### src/rtl/stopwatch_timebase.sv
// Stopwatch timekeeping core: button synchronisers, run/pause/idle control,
// one-second prescaler, MM:SS counter with saturation and a lap-freeze display.
module stopwatch_timebase #(
  parameter int TICK_DIV    = 50000000,
  parameter int MAX_MINUTES = 99
) (
  input  logic       clock,
  input  logic       reset,
  input  logic       btn_start_stop,
  input  logic       btn_lap,
  input  logic       btn_clear,
  output logic [6:0] minutes,
  output logic [6:0] seconds,
  output logic       running,
  output logic       lap_active,
  output logic       overflow
);

  localparam int              PW         = (TICK_DIV > 2) ? $clog2(TICK_DIV) : 1;
  localparam logic [PW-1:0]   PRESC_LAST = PW'(TICK_DIV - 1);
  localparam logic [6:0]      MIN_LAST   = 7'(MAX_MINUTES);
  localparam logic [6:0]      SEC_LAST   = 7'd59;

  typedef enum logic [1:0] {IDLE, RUN, PAUSE} state_t;

  // Bit order for the button vectors: [0] start_stop, [1] lap, [2] clear.
  logic [2:0]    sync1_q, sync2_q, prev_q;
  logic [2:0]    btn_pulse;
  logic          ss_p, clr_p, lap_p;
  logic          tick;

  state_t        state_q, state_d;
  logic [PW-1:0] presc_q, presc_d;
  logic [6:0]    min_q, min_d, sec_q, sec_d;
  logic [6:0]    snap_min_q, snap_min_d, snap_sec_q, snap_sec_d;
  logic [6:0]    min_out_q, min_out_d, sec_out_q, sec_out_d;
  logic          lap_q, lap_d, ovf_q, ovf_d;

  assign btn_pulse = sync2_q & ~prev_q;
  assign ss_p      = btn_pulse[0];
  assign clr_p     = btn_pulse[2] & ~btn_pulse[0];
  assign lap_p     = btn_pulse[1] & ~btn_pulse[0] & ~btn_pulse[2];

  always_comb begin
    state_d    = state_q;
    presc_d    = presc_q;
    min_d      = min_q;
    sec_d      = sec_q;
    snap_min_d = snap_min_q;
    snap_sec_d = snap_sec_q;
    lap_d      = lap_q;
    ovf_d      = ovf_q;
    tick       = 1'b0;

    case (state_q)
      IDLE: begin
        if (ss_p) state_d = RUN;
      end
      RUN: begin
        tick    = (presc_q == PRESC_LAST);
        presc_d = tick ? '0 : presc_q + PW'(1);
        if (tick) begin
          if (sec_q < SEC_LAST) begin
            sec_d = sec_q + 7'd1;
          end else if (min_q < MIN_LAST) begin
            sec_d = '0;
            min_d = min_q + 7'd1;
          end else begin
            state_d = PAUSE;
            ovf_d   = 1'b1;
          end
        end
        // A start_stop in a tick cycle still keeps that tick.
        if (ss_p) begin
          state_d = PAUSE;
        end else if (lap_p) begin
          lap_d = ~lap_q;
          if (!lap_q) begin
            snap_min_d = min_q;
            snap_sec_d = sec_q;
          end
        end
      end
      PAUSE: begin
        if (ss_p) begin
          if (!ovf_q) state_d = RUN;
        end else if (clr_p) begin
          state_d = IDLE;
          presc_d = '0;
          min_d   = '0;
          sec_d   = '0;
          lap_d   = 1'b0;
          ovf_d   = 1'b0;
        end else if (lap_p) begin
          lap_d = 1'b0;
        end
      end
      default: state_d = IDLE;
    endcase

    min_out_d = lap_q ? snap_min_q : min_q;
    sec_out_d = lap_q ? snap_sec_q : sec_q;
  end

  always_ff @(posedge clock or posedge reset) begin
    if (reset) begin
      sync1_q    <= '0;
      sync2_q    <= '0;
      prev_q     <= '0;
      state_q    <= IDLE;
      presc_q    <= '0;
      min_q      <= '0;
      sec_q      <= '0;
      snap_min_q <= '0;
      snap_sec_q <= '0;
      min_out_q  <= '0;
      sec_out_q  <= '0;
      lap_q      <= 1'b0;
      ovf_q      <= 1'b0;
    end else begin
      sync1_q    <= {btn_clear, btn_lap, btn_start_stop};
      sync2_q    <= sync1_q;
      prev_q     <= sync2_q;
      state_q    <= state_d;
      presc_q    <= presc_d;
      min_q      <= min_d;
      sec_q      <= sec_d;
      snap_min_q <= snap_min_d;
      snap_sec_q <= snap_sec_d;
      min_out_q  <= min_out_d;
      sec_out_q  <= sec_out_d;
      lap_q      <= lap_d;
      ovf_q      <= ovf_d;
    end
  end

  assign minutes    = min_out_q;
  assign seconds    = sec_out_q;
  assign running    = (state_q == RUN);
  assign lap_active = lap_q;
  assign overflow   = ovf_q;

endmodule

### config.mk
export PLATFORM = ihp-sg13g2
export DESIGN_NAME = stopwatch_timebase
export DESIGN_NICKNAME = d
export VERILOG_FILES = /design/src/rtl/stopwatch_timebase.sv
export SDC_FILE = /design/constraint.sdc
export NUM_CORES = 1
export LEC_CHECK = 0
export BUFFER_PORTS_ARGS = -buffer_cell sg13g2_buf_2
export CAP_MARGIN = 20
export CORE_MARGIN = 22
export CORE_UTILIZATION = 50
export CTS_CLUSTER_DIAMETER = 40
export DETAILED_ROUTE_END_ITERATION = 8
export HOLD_SLACK_MARGIN = 0.08
export PLACE_DENSITY = 0.66
export SYNTH_ARGS = -nofsm -noshare
export SYNTH_HDL_FRONTEND = slang
export SYNTH_SLANG_ARGS = --single-unit
### constraint.sdc
create_clock -name clock -period 3.8 [get_ports clock]
set_input_delay 0.76 -clock clock [delete_from_list [all_inputs] [get_ports clock]]
set_output_delay 0.76 -clock clock [all_outputs]
set_load 0.005 [all_outputs]
### ihp-sg13g2_excerpts/config.mk
# From ihp-sg13g2/config.mk (excerpt)
# The design's config.mk overrides what is set with ?=.
export DONT_USE_CELLS += \
sg13g2_lgcp_1 \
sg13g2_sighold \
sg13g2_slgcp_1 \
sg13g2_dfrbp_2
export IO_PLACER_V ?= Metal2
export IO_PLACER_H ?= Metal3
export MIN_ROUTING_LAYER    ?= Metal2
export MAX_ROUTING_LAYER    ?= Metal5
### ihp-sg13g2_excerpts/tech.lef
# From ihp-sg13g2/lef/sg13g2_tech.lef (excerpt)
LAYER Metal2
  TYPE ROUTING ;
  DIRECTION VERTICAL ;
  PITCH 0.48 ;
  WIDTH 0.20 ;
END Metal2
LAYER Metal3
  TYPE ROUTING ;
  DIRECTION HORIZONTAL ;
  PITCH 0.42 ;
  WIDTH 0.20 ;
END Metal3
LAYER Metal4
  TYPE ROUTING ;
  DIRECTION VERTICAL ;
  PITCH 0.48 ;
  WIDTH 0.20 ;
END Metal4
LAYER Metal5
  TYPE ROUTING ;
  DIRECTION HORIZONTAL ;
  PITCH 0.42 ;
  WIDTH 0.20 ;
END Metal5
# From ihp-sg13g2/lef/sg13g2_stdcell.lef (excerpt)
SITE CoreSite
  CLASS CORE ;
  SIZE 0.48 BY 3.78 ;
END CoreSite
### ihp-sg13g2_excerpts/setRC.tcl
# From ihp-sg13g2/setRC.tcl (excerpt)
# kohm/um and pF/um, for estimates until the routed wires are extracted.
set_layer_rc -layer Metal2 -resistance 2.53519E-03 -capacitance 1.69121E-04
set_layer_rc -layer Metal3 -resistance 1.54329E-03 -capacitance 1.82832E-04
set_layer_rc -layer Metal4 -resistance 6.31424E-04 -capacitance 1.66454E-04
set_layer_rc -layer Metal5 -resistance 6.84051E-04 -capacitance 8.57431E-05
set_wire_rc -signal -resistance 2.07259E-03 -capacitance 1.73072E-04
set_wire_rc -clock -resistance 2.48603E-03 -capacitance 1.44812E-04
### ihp-sg13g2_excerpts/cells.lib
/* Excerpt of the cell library that the flow read, with its values unchanged. It holds, for a
   selection of cell families, the type with the most instances after synthesis of the first run.
   Some cells of the worst setup path after synthesis of the first run are included. Delay tables
   are given for some arcs of that path, cut to the rows and columns near its slews and loads. Where
   several tables fit an arc's edges, the slowest sets its delay; tables that set no delay on this
   path are left out. Further tables are examples, with their first few index points only. Other
   cells, attributes and tables are omitted. */
/* ihp-sg13g2/lib/sg13g2_stdcell_typ_1p20V_25C.lib */
library (sg13g2_stdcell_typ_1p20V_25C) {
  delay_model : table_lookup;
  capacitive_load_unit (1,pf);
  leakage_power_unit : "1pW";
  time_unit : "1ns";
  voltage_unit : "1V";
  nom_temperature : 25;
  nom_voltage : 1.2;
  operating_conditions (sg13g2_stdcell_typ_1p20V_25C) {
    process : 1;
    temperature : 25;
    voltage : 1.2;
  }
  power_lut_template (POWER_7x7ds1) {
    variable_1 : input_transition_time;
    variable_2 : total_output_net_capacitance;
  }
  lu_table_template (TIMING_DELAY_7x7ds1) {
    variable_1 : input_net_transition;
    variable_2 : total_output_net_capacitance;
  }
  power_lut_template (passive_POWER_7x1ds1) {
    variable_1 : input_transition_time;
  }
  cell (sg13g2_a221oi_1) {
    area : 14.5152;
    pin (Y) {
      direction : "output";
      function : "!((A1*A2)+(B1*B2)+C1)";
      timing () {
        related_pin : "A2";
        timing_sense : negative_unate;
        timing_type : combinational;
        when : "(A1 * B1 * !B2 * !C1)";
        cell_rise (TIMING_DELAY_7x7ds1) {
          index_1 ("0.0186, 0.0966, 0.174");
          index_2 ("0.001, 0.0234");
          values ( \
            "0.118621, 0.318279", \
            "0.148888, 0.349803", \
            "0.16945, 0.373222" \
          );
        }
      }
    }
    pin (A1) {
      direction : "input";
      capacitance : 0.00296655;
      rise_capacitance : 0.00294125;
      fall_capacitance : 0.00299185;
    }
    pin (A2) {
      direction : "input";
      capacitance : 0.00300247;
      rise_capacitance : 0.00305076;
      fall_capacitance : 0.00295419;
    }
    pin (B1) {
      direction : "input";
      capacitance : 0.00292453;
      rise_capacitance : 0.00291621;
      fall_capacitance : 0.00293285;
    }
    pin (B2) {
      direction : "input";
      capacitance : 0.00302059;
      rise_capacitance : 0.00308525;
      fall_capacitance : 0.00295594;
    }
    pin (C1) {
      direction : "input";
      capacitance : 0.0028559;
      rise_capacitance : 0.00293337;
      fall_capacitance : 0.00277843;
    }
  }
  cell (sg13g2_dfrbpq_1) {
    area : 48.9888;
    cell_leakage_power : 510.516;
    pin (Q) {
      direction : "output";
      function : "IQ";
      timing () {
        related_pin : "CLK";
        timing_sense : non_unate;
        timing_type : rising_edge;
        cell_rise (TIMING_DELAY_7x7ds1) {
          index_1 ("0.0186, 0.0966, 0.174");
          index_2 ("0.001, 0.0234");
          values ( \
            "0.156312, 0.221556", \
            "0.193883, 0.259702", \
            "0.219552, 0.28525" \
          );
        }
      }
    }
    pin (CLK) {
      direction : "input";
      capacitance : 0.00276968;
      rise_capacitance : 0.00296935;
      fall_capacitance : 0.00253673;
      internal_power () {
        rise_power (passive_POWER_7x1ds1) {
          index_1 ("0.0186, 0.0966");
          values ( \
            "0.0110468, 0.0106605" \
          );
        }
      }
    }
    pin (D) {
      direction : "input";
      capacitance : 0.00141962;
      rise_capacitance : 0.00140953;
      fall_capacitance : 0.00142972;
    }
    pin (RESET_B) {
      direction : "input";
      capacitance : 0.00508666;
      rise_capacitance : 0.00509659;
      fall_capacitance : 0.00507838;
    }
    ff (IQ,IQN) {
      clear : "RESET_B'";
      clocked_on : "CLK";
      next_state : "D";
    }
  }
  cell (sg13g2_mux2_1) {
    area : 18.144;
    cell_leakage_power : 246.339;
    pin (X) {
      direction : "output";
      function : "(!S*A0)+(S*A1)";
      internal_power () {
        related_pin : "S";
        rise_power (POWER_7x7ds1) {
          index_1 ("0.0186, 0.0966, 0.174");
          index_2 ("0.001, 0.0234, 0.039");
          values ( \
            "0.00907677, 0.00945737, 0.00948487", \
            "0.00898543, 0.00934673, 0.00940513", \
            "0.00895423, 0.00924473, 0.00930633" \
          );
        }
      }
    }
    pin (A0) {
      direction : "input";
      capacitance : 0.00278055;
      rise_capacitance : 0.00282301;
      fall_capacitance : 0.00273808;
    }
    pin (A1) {
      direction : "input";
      capacitance : 0.00288461;
      rise_capacitance : 0.0029269;
      fall_capacitance : 0.00284232;
    }
    pin (S) {
      direction : "input";
      capacitance : 0.00505031;
      rise_capacitance : 0.00509659;
      fall_capacitance : 0.00500403;
    }
  }
  cell (sg13g2_nand2_1) {
    area : 7.2576;
    cell_leakage_power : 81.2456;
    pin (Y) {
      direction : "output";
      function : "!(A*B)";
    }
    pin (A) {
      direction : "input";
      capacitance : 0.00288593;
      rise_capacitance : 0.00292764;
      fall_capacitance : 0.00284422;
    }
    pin (B) {
      direction : "input";
      capacitance : 0.00297812;
      rise_capacitance : 0.00309603;
      fall_capacitance : 0.0028602;
    }
  }
  cell (sg13g2_nand4_1) {
    area : 10.8864;
    pin (Y) {
      direction : "output";
      function : "!(A*B*C*D)";
      timing () {
        related_pin : "B";
        timing_sense : negative_unate;
        timing_type : combinational;
        cell_fall (TIMING_DELAY_7x7ds1) {
          index_1 ("0.0186, 0.0966, 0.174");
          index_2 ("0.001, 0.0234");
          values ( \
            "0.0712232, 0.249198", \
            "0.0971045, 0.281225", \
            "0.115536, 0.311595" \
          );
        }
      }
    }
    pin (A) {
      direction : "input";
      capacitance : 0.00287103;
      rise_capacitance : 0.00290247;
      fall_capacitance : 0.00283958;
    }
    pin (B) {
      direction : "input";
      capacitance : 0.00301034;
      rise_capacitance : 0.00310698;
      fall_capacitance : 0.00291369;
    }
    pin (C) {
      direction : "input";
      capacitance : 0.00302907;
      rise_capacitance : 0.00313842;
      fall_capacitance : 0.00291972;
    }
    pin (D) {
      direction : "input";
      capacitance : 0.00299934;
      rise_capacitance : 0.00312127;
      fall_capacitance : 0.00287742;
    }
  }
  cell (sg13g2_nor2_1) {
    area : 7.2576;
    cell_leakage_power : 82.9235;
    pin (Y) {
      direction : "output";
      function : "!(A+B)";
    }
    pin (A) {
      direction : "input";
      capacitance : 0.00304068;
      rise_capacitance : 0.00301218;
      fall_capacitance : 0.00306918;
    }
    pin (B) {
      direction : "input";
      capacitance : 0.00291906;
      rise_capacitance : 0.00299277;
      fall_capacitance : 0.00284534;
    }
  }
  cell (sg13g2_nor3_2) {
    area : 16.3296;
    pin (Y) {
      direction : "output";
      function : "!(A+B+C)";
      timing () {
        related_pin : "B";
        timing_sense : negative_unate;
        timing_type : combinational;
        cell_rise (TIMING_DELAY_7x7ds1) {
          index_1 ("0.174, 0.3294, 0.6408");
          index_2 ("0.001, 0.0468, 0.078");
          values ( \
            "0.103805, 0.324675, 0.46273", \
            "0.121817, 0.374676, 0.516109", \
            "0.144463, 0.459076, 0.61494" \
          );
        }
      }
    }
    pin (A) {
      direction : "input";
      capacitance : 0.00575969;
      rise_capacitance : 0.00569391;
      fall_capacitance : 0.00582547;
    }
    pin (B) {
      direction : "input";
      capacitance : 0.0057518;
      rise_capacitance : 0.00575015;
      fall_capacitance : 0.00575344;
    }
    pin (C) {
      direction : "input";
      capacitance : 0.00557185;
      rise_capacitance : 0.00574315;
      fall_capacitance : 0.00540054;
    }
  }
  cell (sg13g2_o21ai_1) {
    area : 9.072;
    cell_leakage_power : 126.64;
    pin (Y) {
      direction : "output";
      function : "!((A1+A2)*B1)";
    }
    pin (A1) {
      direction : "input";
      capacitance : 0.00337155;
      rise_capacitance : 0.00346418;
      fall_capacitance : 0.00327892;
    }
    pin (A2) {
      direction : "input";
      capacitance : 0.0033406;
      rise_capacitance : 0.00352754;
      fall_capacitance : 0.00315366;
    }
    pin (B1) {
      direction : "input";
      capacitance : 0.00320963;
      rise_capacitance : 0.00329962;
      fall_capacitance : 0.00311964;
    }
  }
  cell (sg13g2_or2_1) {
    area : 9.072;
    pin (X) {
      direction : "output";
      function : "(A+B)";
      timing () {
        related_pin : "B";
        timing_sense : positive_unate;
        timing_type : combinational;
        cell_fall (TIMING_DELAY_7x7ds1) {
          index_1 ("0.0186, 0.0966, 0.174");
          index_2 ("0.001, 0.0234, 0.039");
          values ( \
            "0.0860163, 0.150795, 0.186651", \
            "0.117977, 0.183621, 0.219802", \
            "0.140645, 0.207804, 0.244218" \
          );
        }
      }
    }
    pin (A) {
      direction : "input";
      capacitance : 0.00246875;
      rise_capacitance : 0.0024593;
      fall_capacitance : 0.00247819;
    }
    pin (B) {
      direction : "input";
      capacitance : 0.00229712;
      rise_capacitance : 0.00234896;
      fall_capacitance : 0.00224527;
    }
  }
}
Word-level counts from Yosys, hierarchy flattened

Cells that the tools add are included.

Register bits: 81
Output and inout port bits: 17
Logic and storage cells: 91

Add/subtract/negate cells: 3
Magnitude comparators: 2
Equal/unequal tests: 19
Mux-type cells: 37
Bitwise operators: 8
Reduce and logical (&&, ||, !) cells: 9

Operator list:

| cell                                                       | number |
|---|---|
| 2-to-1 mux 26 bit                                          | 3 |
| 2-to-1 mux 7 bit                                           | 10 |
| case mux 26 bit (2 select lines)                           | 1 |
| case mux 7 bit (2 select lines)                            | 2 |
| adder 26 x 1 -> 26 bit, second input constant              | 1 |
| equality test 26 bit, second input constant                | 1 |
| AND reduction 6 bit                                        | 3 |
| 2-to-1 mux 2 bit                                           | 8 |
| != test 3 bit, second input constant                       | 5 |
| adder 7 x 1 -> 7 bit, second input constant                | 2 |
| != test 2 bit, second input constant                       | 6 |
| 2-to-1 mux 1 bit                                           | 10 |
| AND reduction 5 bit                                        | 2 |
| less-than comparator 7 x 6 -> 1 bit, second input constant | 1 |
| less-than comparator 7 bit, second input constant          | 1 |
| != test 2 x 1 -> 1 bit, second input constant              | 3 |
| != test 3 x 1 -> 1 bit, second input constant              | 2 |
| case mux 2 bit (3 select lines)                            | 1 |
| AND reduction 3 bit                                        | 2 |
| case mux 1 bit (2 select lines)                            | 2 |
| AND 1 bit                                                  | 3 |
| AND 3 bit                                                  | 1 |
| NOT 1 bit                                                  | 3 |
| NOT 3 bit                                                  | 1 |
| 4 further kinds                                            | 4 |

Longest topological paths before layout

Gate-level depths: netlist of the first run.

Depth after elaboration: 9
Depth in mapped cells: 8
Mapped depth without buffers: 6

Least setup slack after synthesis of the first run

OpenSTA, ideal clock, no wires.

Path kind: register to register
Start point: register presc_q[3]
End point: register sec_q[2]
Data arrival time: 1315 ps
Path slack: 2365 ps
Cell stages (with the launch flop): 7
Clock period less this slack: 1435 ps
Cells stage by stage: dfrbpq_1 > nand4_1 > nor3_2 > nand4_1 > a221oi_1 > a21oi_1 > or2_1

Word-level cells in the longest chain between the ends: 3

RTL lines:

| element                          | RTL line | RTL |
|---|---|---|
| start, declared                  | 33       | `logic [PW-1:0] presc_q, presc_d;` |
| start signal, assigned           | 125      | `presc_q <= presc_d;` |
| equality test 26 bit             | 60       | `tick = (presc_q == PRESC_LAST);` |
| != test 2 x 1 -> 1 bit (no line) | -        |  |
| AND reduction 5 bit (no line)    | -        |  |
| end signal, assigned             | 113      | `sec_q <= '0;` |
| end signal, assigned             | 127      | `sec_q <= sec_d;` |
| end, declared                    | 34       | `logic [6:0] min_q, min_d, sec_q, sec_d;` |

Every way passes these cells.
A chain may end at the register's enable or synchronous reset.

Worst setup path after layout of the first run

Start point: register state_q[1]
End point: output port running

Word-level cells in the longest chain between the ends: 1

RTL lines:

| element                      | RTL line | RTL |
|---|---|---|
| start, declared              | 32       | `state_t state_q, state_d;` |
| start signal, assigned       | 124      | `state_q <= state_d;` |
| equality test 2 x 1 -> 1 bit | -        |  |
| end, declared                | 14       | `output logic running,` |

Every way passes these cells.

Use of the excerpt's cells after synthesis of the first run

Cells by type:

| cell                          | number | total area (sq um) |
|---|---|---|
| dfrbpq_1                      | 80     | 3919.1 |
| o21ai_1                       | 37     | 335.7 |
| nand2_1                       | 37     | 268.5 |
| nor2_1                        | 27     | 196.0 |
| mux2_1                        | 24     | 435.5 |
| nand4_1                       | 16     | 174.2 |
| or2_1                         | 6      | 54.4 |
| nor3_2                        | 1      | 16.3 |
| a221oi_1                      | 1      | 14.5 |
| types not in the excerpt (18) | 143    | 1358.9 |
| all cells                     | 372    | 6773.1 |

Worst setup path after synthesis of the first run, arc by arc

OpenSTA, ideal clock, no wires.

Path kind: register to register
Launch clock arrival: 0.0000 ns

Arcs:

| cell     | timing arc | edges        | input transition (ns) | output load (pF) | cell delay (ns) | arrival at the output (ns) |
|---|---|---|---|---|---|---|
| dfrbpq_1 | CLK -> Q   | rise -> rise | 0.0000                | 0.0177           | 0.1958          | 0.1958 |
| nand4_1  | B -> Y     | rise -> fall | 0.0812                | 0.0178           | 0.2294          | 0.4253 |
| nor3_2   | B -> Y     | fall -> rise | 0.2292                | 0.0113           | 0.1622          | 0.5875 |
| nand4_1  | B -> Y     | rise -> fall | 0.1280                | 0.0091           | 0.1728          | 0.7604 |
| a221oi_1 | A2 -> Y    | fall -> rise | 0.1442                | 0.0191           | 0.3255          | 1.0858 |
| a21oi_1  | A1 -> Y    | rise -> fall | 0.3053                | 0.0022           | 0.1168          | 1.2026 |
| or2_1    | B -> X     | fall -> fall | 0.0809                | 0.0014           | 0.1128          | 1.3154 |

Data arrival time: 1.3154 ns
Required time: 3.6806 ns
Path slack: 2.3652 ns

==> metrics.md, run 1 <==
| Metric | Value |
|---|---|
| Most common cell in the synthesized netlist | dfrbpq_1 |
| Reg2Reg Depth | 8 |
| Gr usage total | 0.05720 |
| Slowest stage delay, CP | between 0.2 and 0.3 ns |
| Max-fanout violation count | 1 |
| Syn_nets | 377 |
| Io pins | 22 |
| Initial DRT Pass Iterations | 4 |
| Total power | around 1900 uW |
| GRT busiest layer | Metal2 |
| Power Dens Cells | roughly 260 nW/um2 |
| Netlist cell types | 27 |
| Hold Buf Count CTS | 0 |
| Pins Over Slew Limit | 0 |
| CP Depth | 3 |
| Final-report hold violation count | 0 |
| FMAX | ~500 MHz |
| RSZ-0062 raised after global routing | false |
| Clock Tree Buf Depth | 2 |
| Actual slew at the worst max-slew pin | 0.4039 ns |
| Metal3 GRT Util | 0.09205 |
| Initial antenna violation count | 0 |
| Max Clock Skew | 0.002848 ns |
| CTS H-tree lvls | 4 |
| Hold WC Path Type | reg2reg |
| Crit-path max FO | 8 |
| Port-buffer cells | 21 |
| Post-CTS Setup Bufs | 0 |
| Num Clock Sinks | 80 |
| Synth warnings | 1 |
| Critical Path RT | 3.04 ns |
| Vias per cell | 6.493 |
| Failing checks | fanout limit |
| Main synth FF type | dfrbpq_1 |
| Nets | 427 |
| Flops & latches, synth | 80 |
| Syn_area_per_cell | ~18 um2 |
| Row count | 30 |
| Reg2Reg Setup Slack | 2.00 ns |
| Metal4 GRT Util | 0 |
| Worst-path cell with the longest stage delay | nand2b_1 |
| Drc violations | 0 |
| Top cell family by delay on the critical path | buffers and inverters |
| Final GP Congestion | 0.4866 |
| Chip height | 160.4 um |
| Maximum capacitance violations | 0 |
| Vias in the first global route | 2798 |
| Cell count after synthesis | approximately 370 |
| Lkg Pwr | 0.3945 uW |
| Iter 0 DRT Violations | roughly 120 |
| Vias | about 2700 |
| HPWL after DPL | 7754 um |
| Avg WL per Cell | 24.63 um |
| Reg-to-reg startpoint | presc_q[2] |
| Worst setup path startpoint | state_q[1] |
| Largest net degree at the start of global routing | 17 |
| Fin Setup TNS | 0 ns |
| Worst skew pair latency | 0.33 ns |
| Die Wd | 160.4 um |
| Synthesized area | 6773 um2 |
| Critical Path Sink | running |
| Top post-synthesis cells by area | dfrbpq_1 (58%), mux2_1 (6.4%), o21ai_1 (5.0%) |
| # diodes | 0 |
| TritonCTS clock tree | done |
| Max-slew headroom | 0.8389 |
| Starting Density | 0.5142 |
| CP bufs+invs | 2 |
| Sequential-to-total area share from yosys stat | 0.5786 |
| # setup viols final | 0 |
| Crit path time final | 1.940 ns |
| Core area | 13170 um2 |
| Cts bufs inserted | 17 |
| Period utilisation layout | 0.5106 |
| Yosys top cell area share | 0.5786 |
| Total die area | 25730 um2 |
| Synth area leader | dfrbpq_1 |
| Most instantiated cells after synthesis | dfrbpq_1 (80), nand2_1 (37), o21ai_1 (37), nor2_1 (27) |
| GRT overflow | 0 |
| Final ANT Viol Nets | 0 |
| Kind of start point of the critical path | register |
| WS Path Type | reg2out |
| Worst VDD drop | around 4.0 mV |
| Status | finished, violations left |
| Ratio of cells with drive above 1 in the final layout | 0.09762 |
| Final Util | 0.5638 |
| Detailed Route WL | roughly 10000 um |
| # Taps | 0 |
| Setup crit end kind | primary output |
| Root Driver | buf_4 |
| Clock slew at reported path FFs | approximately 0.03 ns |
| Worst EP arrival | 1.18 ns |
| Layout area overhead | 9.644% |
| Metal2 usage | 0.1426 |
| CP cell instances | nand2b_1 > inv_1 > buf_2 |
| Post-cts gate resize count | 0 |
| Critical R2R Capture | presc_q[17] |
| First-pass GRT wire length | 17060 um |
==> worst min path at each step <==
stage	end	start	slack, ns	cells past startpoint
2_1_floorplan	sync2_q[0]	sync1_q[0]	0.18	0
5_1_grt	sync2_q[2]	sync1_q[2]	0.20	0
3_5_place_dp	sync2_q[2]	sync1_q[2]	0.18	0
4_1_cts	sync2_q[1]	sync1_q[1]	0.19	0
3_3_place_gp	sync2_q[2]	sync1_q[2]	0.18	0
6_report	sync2_q[1]	sync1_q[1]	0.19	0
==> per-layer routing <==
layer,vias up,routed length (um)
Metal2,1222,5601
Metal5,-,0
Metal1,1467,-
Metal4,0,229
Metal3,38,4513
==> cell families (layout without fill, tap and decap cells) <==
logic type	count (synthesis)	count (layout)	synth area share
AO/OA/AOI/OAI	71	71	0.1002
XOR/XNOR	10	10	0.02143
buffers and inverters	32	80	0.02920
flip-flops	80	80	0.5786
multiplexers	24	24	0.06429
AND/OR/NAND/NOR	155	155	0.2063
==> where the power goes <==
part | internal (uW) | switching, uW | total (uW)
Clock | 317 | 210 | 527
Combinational | 64.8 | 107 | 172
Sequential | 1190 | 34.1 | 1220
==> area by class of cell <==
class	count	area, um2
Clock buffer	17	391.9
Multi-Input combinational cell	260	2656
Timing Repair Buffer	43	350.2
Sequential cell	80	3919
Fill cell	710	5746
Inverter	20	108.9
==> placed cells by master (no fill, tap or decap), drive strengths merged, types with 2 or more instances in the layout <==
| cell | synthesis | routed |
|---|---|---|
| or2 | 6 | 6 |
| nand4 | 16 | 16 |
| and4 | 5 | 5 |
| and2 | 9 | 9 |
| nand3 | 15 | 15 |
| xor2 | 6 | 6 |
| a21oi | 24 | 24 |
| a22oi | 2 | 2 |
| inv | 20 | 20 |
| o21ai | 37 | 37 |
| nor2b | 4 | 4 |
| dfrbpq | 80 | 80 |
| and3 | 2 | 2 |
| nand2b | 11 | 11 |
| nor3 | 16 | 16 |
| nor2 | 27 | 27 |
| xnor2 | 4 | 4 |
| nor4 | 6 | 6 |
| a21o | 7 | 7 |
| buf | 12 | 60 |
| nand2 | 37 | 37 |
| mux2 | 24 | 24 |
==> sequential cells by signal, indices dropped and copies added (netlist names) <==
name	count
lap_active	1
sync2_q	3
sec_q	6
prev_q	3
minutes	7
seconds	7
sync1_q	3
snap_min_q	7
state_q	2
snap_sec_q	7
overflow	1
min_q	7
presc_q	26
==> stage by stage <==
stage / cells / hold WS (ns) / area [um2] / setup WS (ns)
final: 420 / 0.1939 / 7426 / 1.860
after global placement: 403 / 0.1838 / 7034 / 1.994
after detailed placement: 403 / 0.1842 / 7034 / 1.979
after global routing: 420 / 0.1999 / 7426 / 1.751
after floorplan: 372 / 0.1836 / 6773 / 1.444
after CTS: 420 / 0.1941 / 7426 / 1.835
No activity file was read; power rests on OpenSTA's default activity.
==> inputs of run 2 (changes only) <==
ABC_AREA = 1   (was default)
PLACE_DENSITY = 0.69   (was 0.66)
clock period = 1.7 ns   (was 3.8 ns; I/O delays follow)
==> run 2 against run 1 <==
Cell area is 1.7% higher. The run still ends with fanout limit unresolved. Sequential share of layout area is 0.86 points lower. Non-clock buffer count is 11 higher. Clock power is 120% higher. Largest cell class unchanged. Highest routed layer unchanged. Wire length is 1.0% higher. Final cell count is 12% higher. Clock skew is 0.0021 ns higher.
==> metrics.md, run 2 <==
| Metric | Value |
|---|---|
| Avg WL per Cell | 22.19 um |
| Flops & latches, synth | 80 |
| # diodes | 0 |
| Power Dens Cells | between 700 and 800 nW/um2 |
| Number of flip-flops in the largest register | 26 |
| Worst skew pair latency | 0.33 ns |
| Nets | 478 |
| Max-fanout violation count | 1 |
| Total die area | 25590 um2 |
| Worst EP arrival | 1.77 ns |
| Initial antenna violation count | 0 |
| Reg2Reg Depth | 9 |
| Kind of start point of the critical path | register |
| Actual slew at the worst max-slew pin | 0.4032 ns |
| Maximum capacitance violations | 0 |
| Dpl cells | 450 |
| GRT overflow | 0 |
| # setup viols final | 0 |
| Setup crit end kind | register |
| Post-cts gate resize count | 0 |
| Synth warnings | 1 |
| Worst hold path endpoint | sync2_q[2] |
| Vias in the first global route | between 2000 and 3000 |
| DR top layer | Metal4 |
| Clock Tree Buf Depth | 2 |
| Syn_nets | 411 |
| Row count | 30 |
| Cell count after synthesis | around 400 |
| Syn_area_per_cell | 16.57 um2 |
| Metal4 wire len | 141 um |
| RSZ-0062 raised after global routing | false |
| Worst-path cell with the longest stage delay | nor4_2 |
| Slowest stage delay, CP | 0.32 ns |
| Detailed Route WL | 10450 um |
| Critical Path RT | 1.92 ns |
| First-pass GRT wire length | 17540 um |
| Vias | 2864 |
| # Taps | 0 |
| Final hold slack | 0.1952 ns |
| Fill cell count | 704 |
| FMAX | 644.9 MHz |
| Final Non-Filler Cells | 471 |
| Die Wd | around 160 um |
| Failing checks | fanout limit |
| Io pins | 22 |
| Worst setup path startpoint | presc_q[0] |
| Top post-synthesis cells by area | dfrbpq_1 (58%), nand2_1 (8.5%), mux2_1 (4.3%) |
| WL Metal3 | 4831 um |
| Hold path depth | 0 |
| CTS H-tree lvls | 4 |
| Main synth FF type | dfrbpq_1 |
| Worst VDD drop | 6.529 mV |
| Sequential-to-total area share from yosys stat | 0.5827 |
| Synth area leader | dfrbpq_1 |
| Netlist cell types | 26 |
| WS Path Type | reg2reg |
| Ratio of cells with drive above 1 in the final layout | 0.1253 |
| Final Util | 0.5755 |
| Status | finished, violations left |
| Hold WC Path Type | reg2reg |
| Crit path time final | 1.551 ns |
| Chip height | 160.0 um |
| Core area | 13120 um2 |
| Reg2Reg Setup Slack | 0.15 ns |
| Lkg Pwr | 0.3865 uW |
| Total power | 5328 uW |
| Largest Register | presc_q |
| Clock slew at reported path FFs | 0.03 ns |
| TritonCTS clock tree | done |
| Max-slew headroom | 0.8392 |
| Commonest non-fill, non-tap cell in the layout | dfrbpq_1 |
| Max Clock Skew | 0.004988 ns |
| CP cell instances | nand2_2 > nor3_2 > nand4_1 > buf_1 > nor4_2 > nand4_1 > nand2b_1 > nand2_1 > nand2_1 |
| Iter 0 DRT Violations | ~130 |
| Metal2 WL | 5479 um |
| Vias per cell | 6.081 |
| Reg-to-reg startpoint | presc_q[0] |
| Most frequent cells in the layout | dfrbpq_1 (80), nand2_1 (79), inv_1 (49) |
| Layout area overhead | 12.25% |
| Crit-path max FO | 8 |
| HPWL after DPL | between 7000 and 8000 um |
| Initial DRT Pass Iterations | 4 |
| Most instantiated cells after synthesis | dfrbpq_1 (80), nand2_1 (79), inv_1 (50), nor2_1 (38), o21ai_1 (30) |
| Largest net degree at the start of global routing | 17 |
| Cts bufs inserted | 17 |
| Num Clock Sinks | 80 |
| Starting Density | 0.5127 |
| Most common cell in the synthesized netlist | dfrbpq_1 |
| Pins Over Slew Limit | 0 |
| Yosys top cell area share | 0.5827 |
| Fin Setup TNS | 0 ns |
| Final GP Congestion | 0.4770 |
| Final-report hold violation count | 0 |
| Port-buffer cells | 21 |
| Period utilisation layout | 0.9121 |
| Final ANT Viol Nets | 0 |
| Critical R2R Capture | presc_q[24] |
| Gr usage total | 0.05907 |
| Synthesized area | 6726 um2 |
| Hold Crit Start | sync1_q[2] |
| Drc violations | 0 |
| Root Driver | buf_4 |
run 2: logic make-up (layout without fill, tap and decap cells):
family | Yosys count | count (layout) | synth area share
AOI/OAI and AO/OA | 52 | 52 | 0.07283
muxes | 16 | 16 | 0.04316
DFF | 80 | 80 | 0.5827
xor gates and xnor gates | 2 | 2 | 0.004316
and+or+nand+nor | 198 | 198 | 0.2479
buffers and inverters | 58 | 123 | 0.04910
run 2: final cells by class:
class	count	area, um2	area share
Sequential cell	80	3919	0.5191
Inverter	52	288.5	0.03821
Clock buffer	17	391.9	0.05191
Multi-Input combinational cell	268	2477	0.3280
Timing Repair Buffer	54	473.6	0.06273
run 2: repair_timing:
item | in CTS | in global routing
endpoints found under the setup margin | 0 | 2
setup buffers | 0 | 1
hold endpoints to repair | 3 | 0
hold buffers | 3 | 0
run 2: metal layers:
layer   vias up  track usage
Metal5        -            0
Metal4        0            0
Metal1     1535            -
Metal3       38      0.09746
Metal2     1291       0.1440
run 2: report_power, final:
group	switching, uW	internal (uW)
sequential	128	3020
clock	459	708
combinational	644	368
total	1230	4100
run 2: worst max-delay path: cells and delay by family (launching register included):
family	cells	cell delay [ns]
simple gates	8	1.08
flops	1	0.22
buf+inv	1	0.12
run 2: worst max-delay path by stage:
stage	to	slack, ns	cells past startpoint
after CTS	presc_q[18]	0.11	10
final	presc_q[24]	0.15	9
after global placement	presc_q[18]	0.19	10
after floorplan	presc_q[24]	0.36	8
after global routing	presc_q[18]	0.02	10
after detailed placement	presc_q[19]	0.12	9
run 2: per-stage QoR:
step,cell area [um2],setup WS (ns)
floorplan,6728,0.3564
global placement,7102,0.1880
detailed placement,7102,0.1195
CTS,7542,0.1061
global route,7550,0.01592
finish,7550,0.1495
==> inputs of run 3 (changes only) <==
--- a/config.mk
+++ b/config.mk
@@ -15,3 +15,3 @@
 export HOLD_SLACK_MARGIN = 0.08
-export PLACE_DENSITY = 0.69
+export PLACE_DENSITY = 0.73
 export SYNTH_ARGS = -nofsm -noshare
==> constraint.sdc (replaced) <==
create_clock -name clock -period 1.7 [get_ports clock]
set_input_delay 0.085 -clock clock [delete_from_list [all_inputs] [get_ports clock]]
set_output_delay 0.085 -clock clock [all_outputs]
set_load 0.005 [all_outputs]
==> run 3 against run 2 <==
The run still ends with fanout limit unresolved. Critical path type unchanged. Flip-flop and latch count unchanged. Final cell count decreased by 0.42%. Largest power group unchanged. Total power about the same. Hold slack got worse by 0.10 ns. Worst setup slack got worse by 0.065 ns. Utilization decreased by 0.22 points. Non-clock buffer count decreased by 2. Clock skew decreased by 0.0011 ns.
==> metrics.md, run 3 (synthesis gave the netlist of run 2 again) <==
| Metric | Value |
|---|---|
| Initial DRT Pass Iterations | 4 |
| TritonCTS clock tree | done |
| Clock slew at reported path FFs | 0.03 ns |
| Number of flip-flops in the largest register | 26 |
| # Taps | 0 |
| Worst VDD drop | 7.037 mV |
| # setup viols final | 0 |
| Clock Tree Buf Depth | 2 |
| Root Driver | buf_4 |
| Row count | 30 |
| # diodes | 0 |
| GRT overflow | 0 |
| HPWL after DPL | 7941 um |
| Fin Setup TNS | 0 ns |
| Vias | 2866 |
| Avg WL per Cell | 22.43 um |
| Total die area | around 26000 um2 |
| Status | finished, violations left |
| Detailed Route WL | ~11000 um |
| FMAX | around 620 MHz |
| Drc violations | 0 |
| Setup crit end kind | register |
| Kind of start point of the critical path | register |
| Num Clock Sinks | 80 |
| Reg-to-reg startpoint | presc_q[0] |
| Vias per cell | 6.111 |
| Iter 0 DRT Violations | around 190 |
| Crit path time final | 1.616 ns |
| Actual slew at the worst max-slew pin | 0.4216 ns |
| Final Worst Setup Slack | 0.08400 ns |
| Failing checks | fanout limit |
| Initial antenna violation count | 0 |
| Hold WC Path Type | in2async |
| Chip height | 160.0 um |
| Worst EP arrival | between 1.5 and 2 ns |
| Pins Over Slew Limit | 0 |
| Critical Path RT | 1.91 ns |
| Max-fanout violation count | 1 |
| Max Clock Skew | around 0.0039 ns |
| WS Path Type | reg2reg |
| Max-slew headroom | 0.8318 |
| Core area | 13120 um2 |
| Final ANT Viol Nets | 0 |
| Nets | 476 |
| First-pass GRT wire length | 17830 um |
| Final GP Congestion | slightly below 0.5 |
| Largest Register | presc_q |
| Layout area overhead | 11.82% |
| Crit-path max FO | 5 |
| Most frequent cells in the layout | dfrbpq_1 (80), nand2_1 (79), inv_1 (50) |
| Gr usage total | 0.05980 |
| CTS H-tree lvls | 4 |
| Worst skew pair latency | between 0.3 and 0.4 ns |
| Metal4 wire len | 228 um |
| Power Dens Cells | 708.1 nW/um2 |
| Starting Density | 0.5127 |
| Cts bufs inserted | 17 |
| Ratio of cells with drive above 1 in the final layout | 0.1151 |
| Period utilisation layout | 0.9506 |
| Maximum capacitance violations | 0 |
| Port-buffer cells | 21 |
| WL Metal3 | between 4000 and 5000 um |
| Io pins | 22 |
| Largest net degree at the start of global routing | 17 |
| Commonest non-fill, non-tap cell in the layout | dfrbpq_1 |
| Metal2 WL | 5826 um |
| Post-cts gate resize count | 0 |
| Worst slack, placed | between 0.15 and 0.2 ns |
| Lkg Pwr | 0.3898 uW |
| Total power | 5326 uW |
| Die Wd | 160.0 um |
| Worst setup path startpoint | presc_q[0] |
| Vias in the first global route | between 2000 and 3000 |
| Final-report hold violation count | 0 |
| RSZ-0062 raised after global routing | false |
## run 3: cell type report
class	count	area, um2
Inverter	52	286.7
Fill cell	687	5597
Clock buffer	17	391.9
Sequential cell	80	3919
Timing Repair Buffer	52	446.3
Multi-Input combinational cell	268	2477
## run 3: final timing paths
kind	end	slack (ns)	depth (start not counted)
hold / removal	sec_q[5]	0.09	2
setup reg to reg	presc_q[19]	0.08	9
setup / recovery	presc_q[19]	0.08	9
max in group asynchronous	presc_q[6]	1.10	4
min in group clock	sync2_q[0]	0.20	0
hold reg to reg	sync2_q[0]	0.20	0
## run 3: repair_timing
| item | 4_1_cts | 5_1_grt |
|---|---|---|
| hold buffers | 3 | 0 |
| hold endpoints to repair | 3 | 0 |
| setup buffers | 0 | 0 |
## run 3: stage by stage
| step | hold WS, ns | utilization | std cells | area, um2 |
|---|---|---|---|---|
| global placement | 0.1777 | 0.5397 | 449 | 7080 |
| detailed placement | 0.1793 | 0.5397 | 449 | 7080 |
| global route | 0.09730 | 0.5733 | 469 | 7521 |
| CTS | 0.08418 | 0.5733 | 469 | 7521 |
| floorplan | 0.1172 | - | 406 | 6726 |
| finish | 0.09028 | 0.5733 | 469 | 7521 |
## run 3: critical path, cell delays in order (launching register included)
cell	delay, ns
dfrbpq_1	0.22
nand2_2	0.08
nor3_2	0.18
nand4_1	0.20
buf_1	0.16
nor3_2	0.16
nand2_1	0.11
nor3_1	0.19
nand2_1	0.11
a21oi_1	0.08
## run 3: routing by layer
layer,vias to the layer above,global-route usage,share of wire
Metal1,1534,-,-
Metal2,1275,0.1545,0.55
Metal3,57,0.09204,0.42
Metal4,0,0,0.022
Metal5,-,0,0
## run 3: power breakdown
part           total [uW]  switching [uW]  internal [uW]
clock network        1170             462            708
registers            3150             133           3020
logic                1000             640            364
total                5330            1230           4090
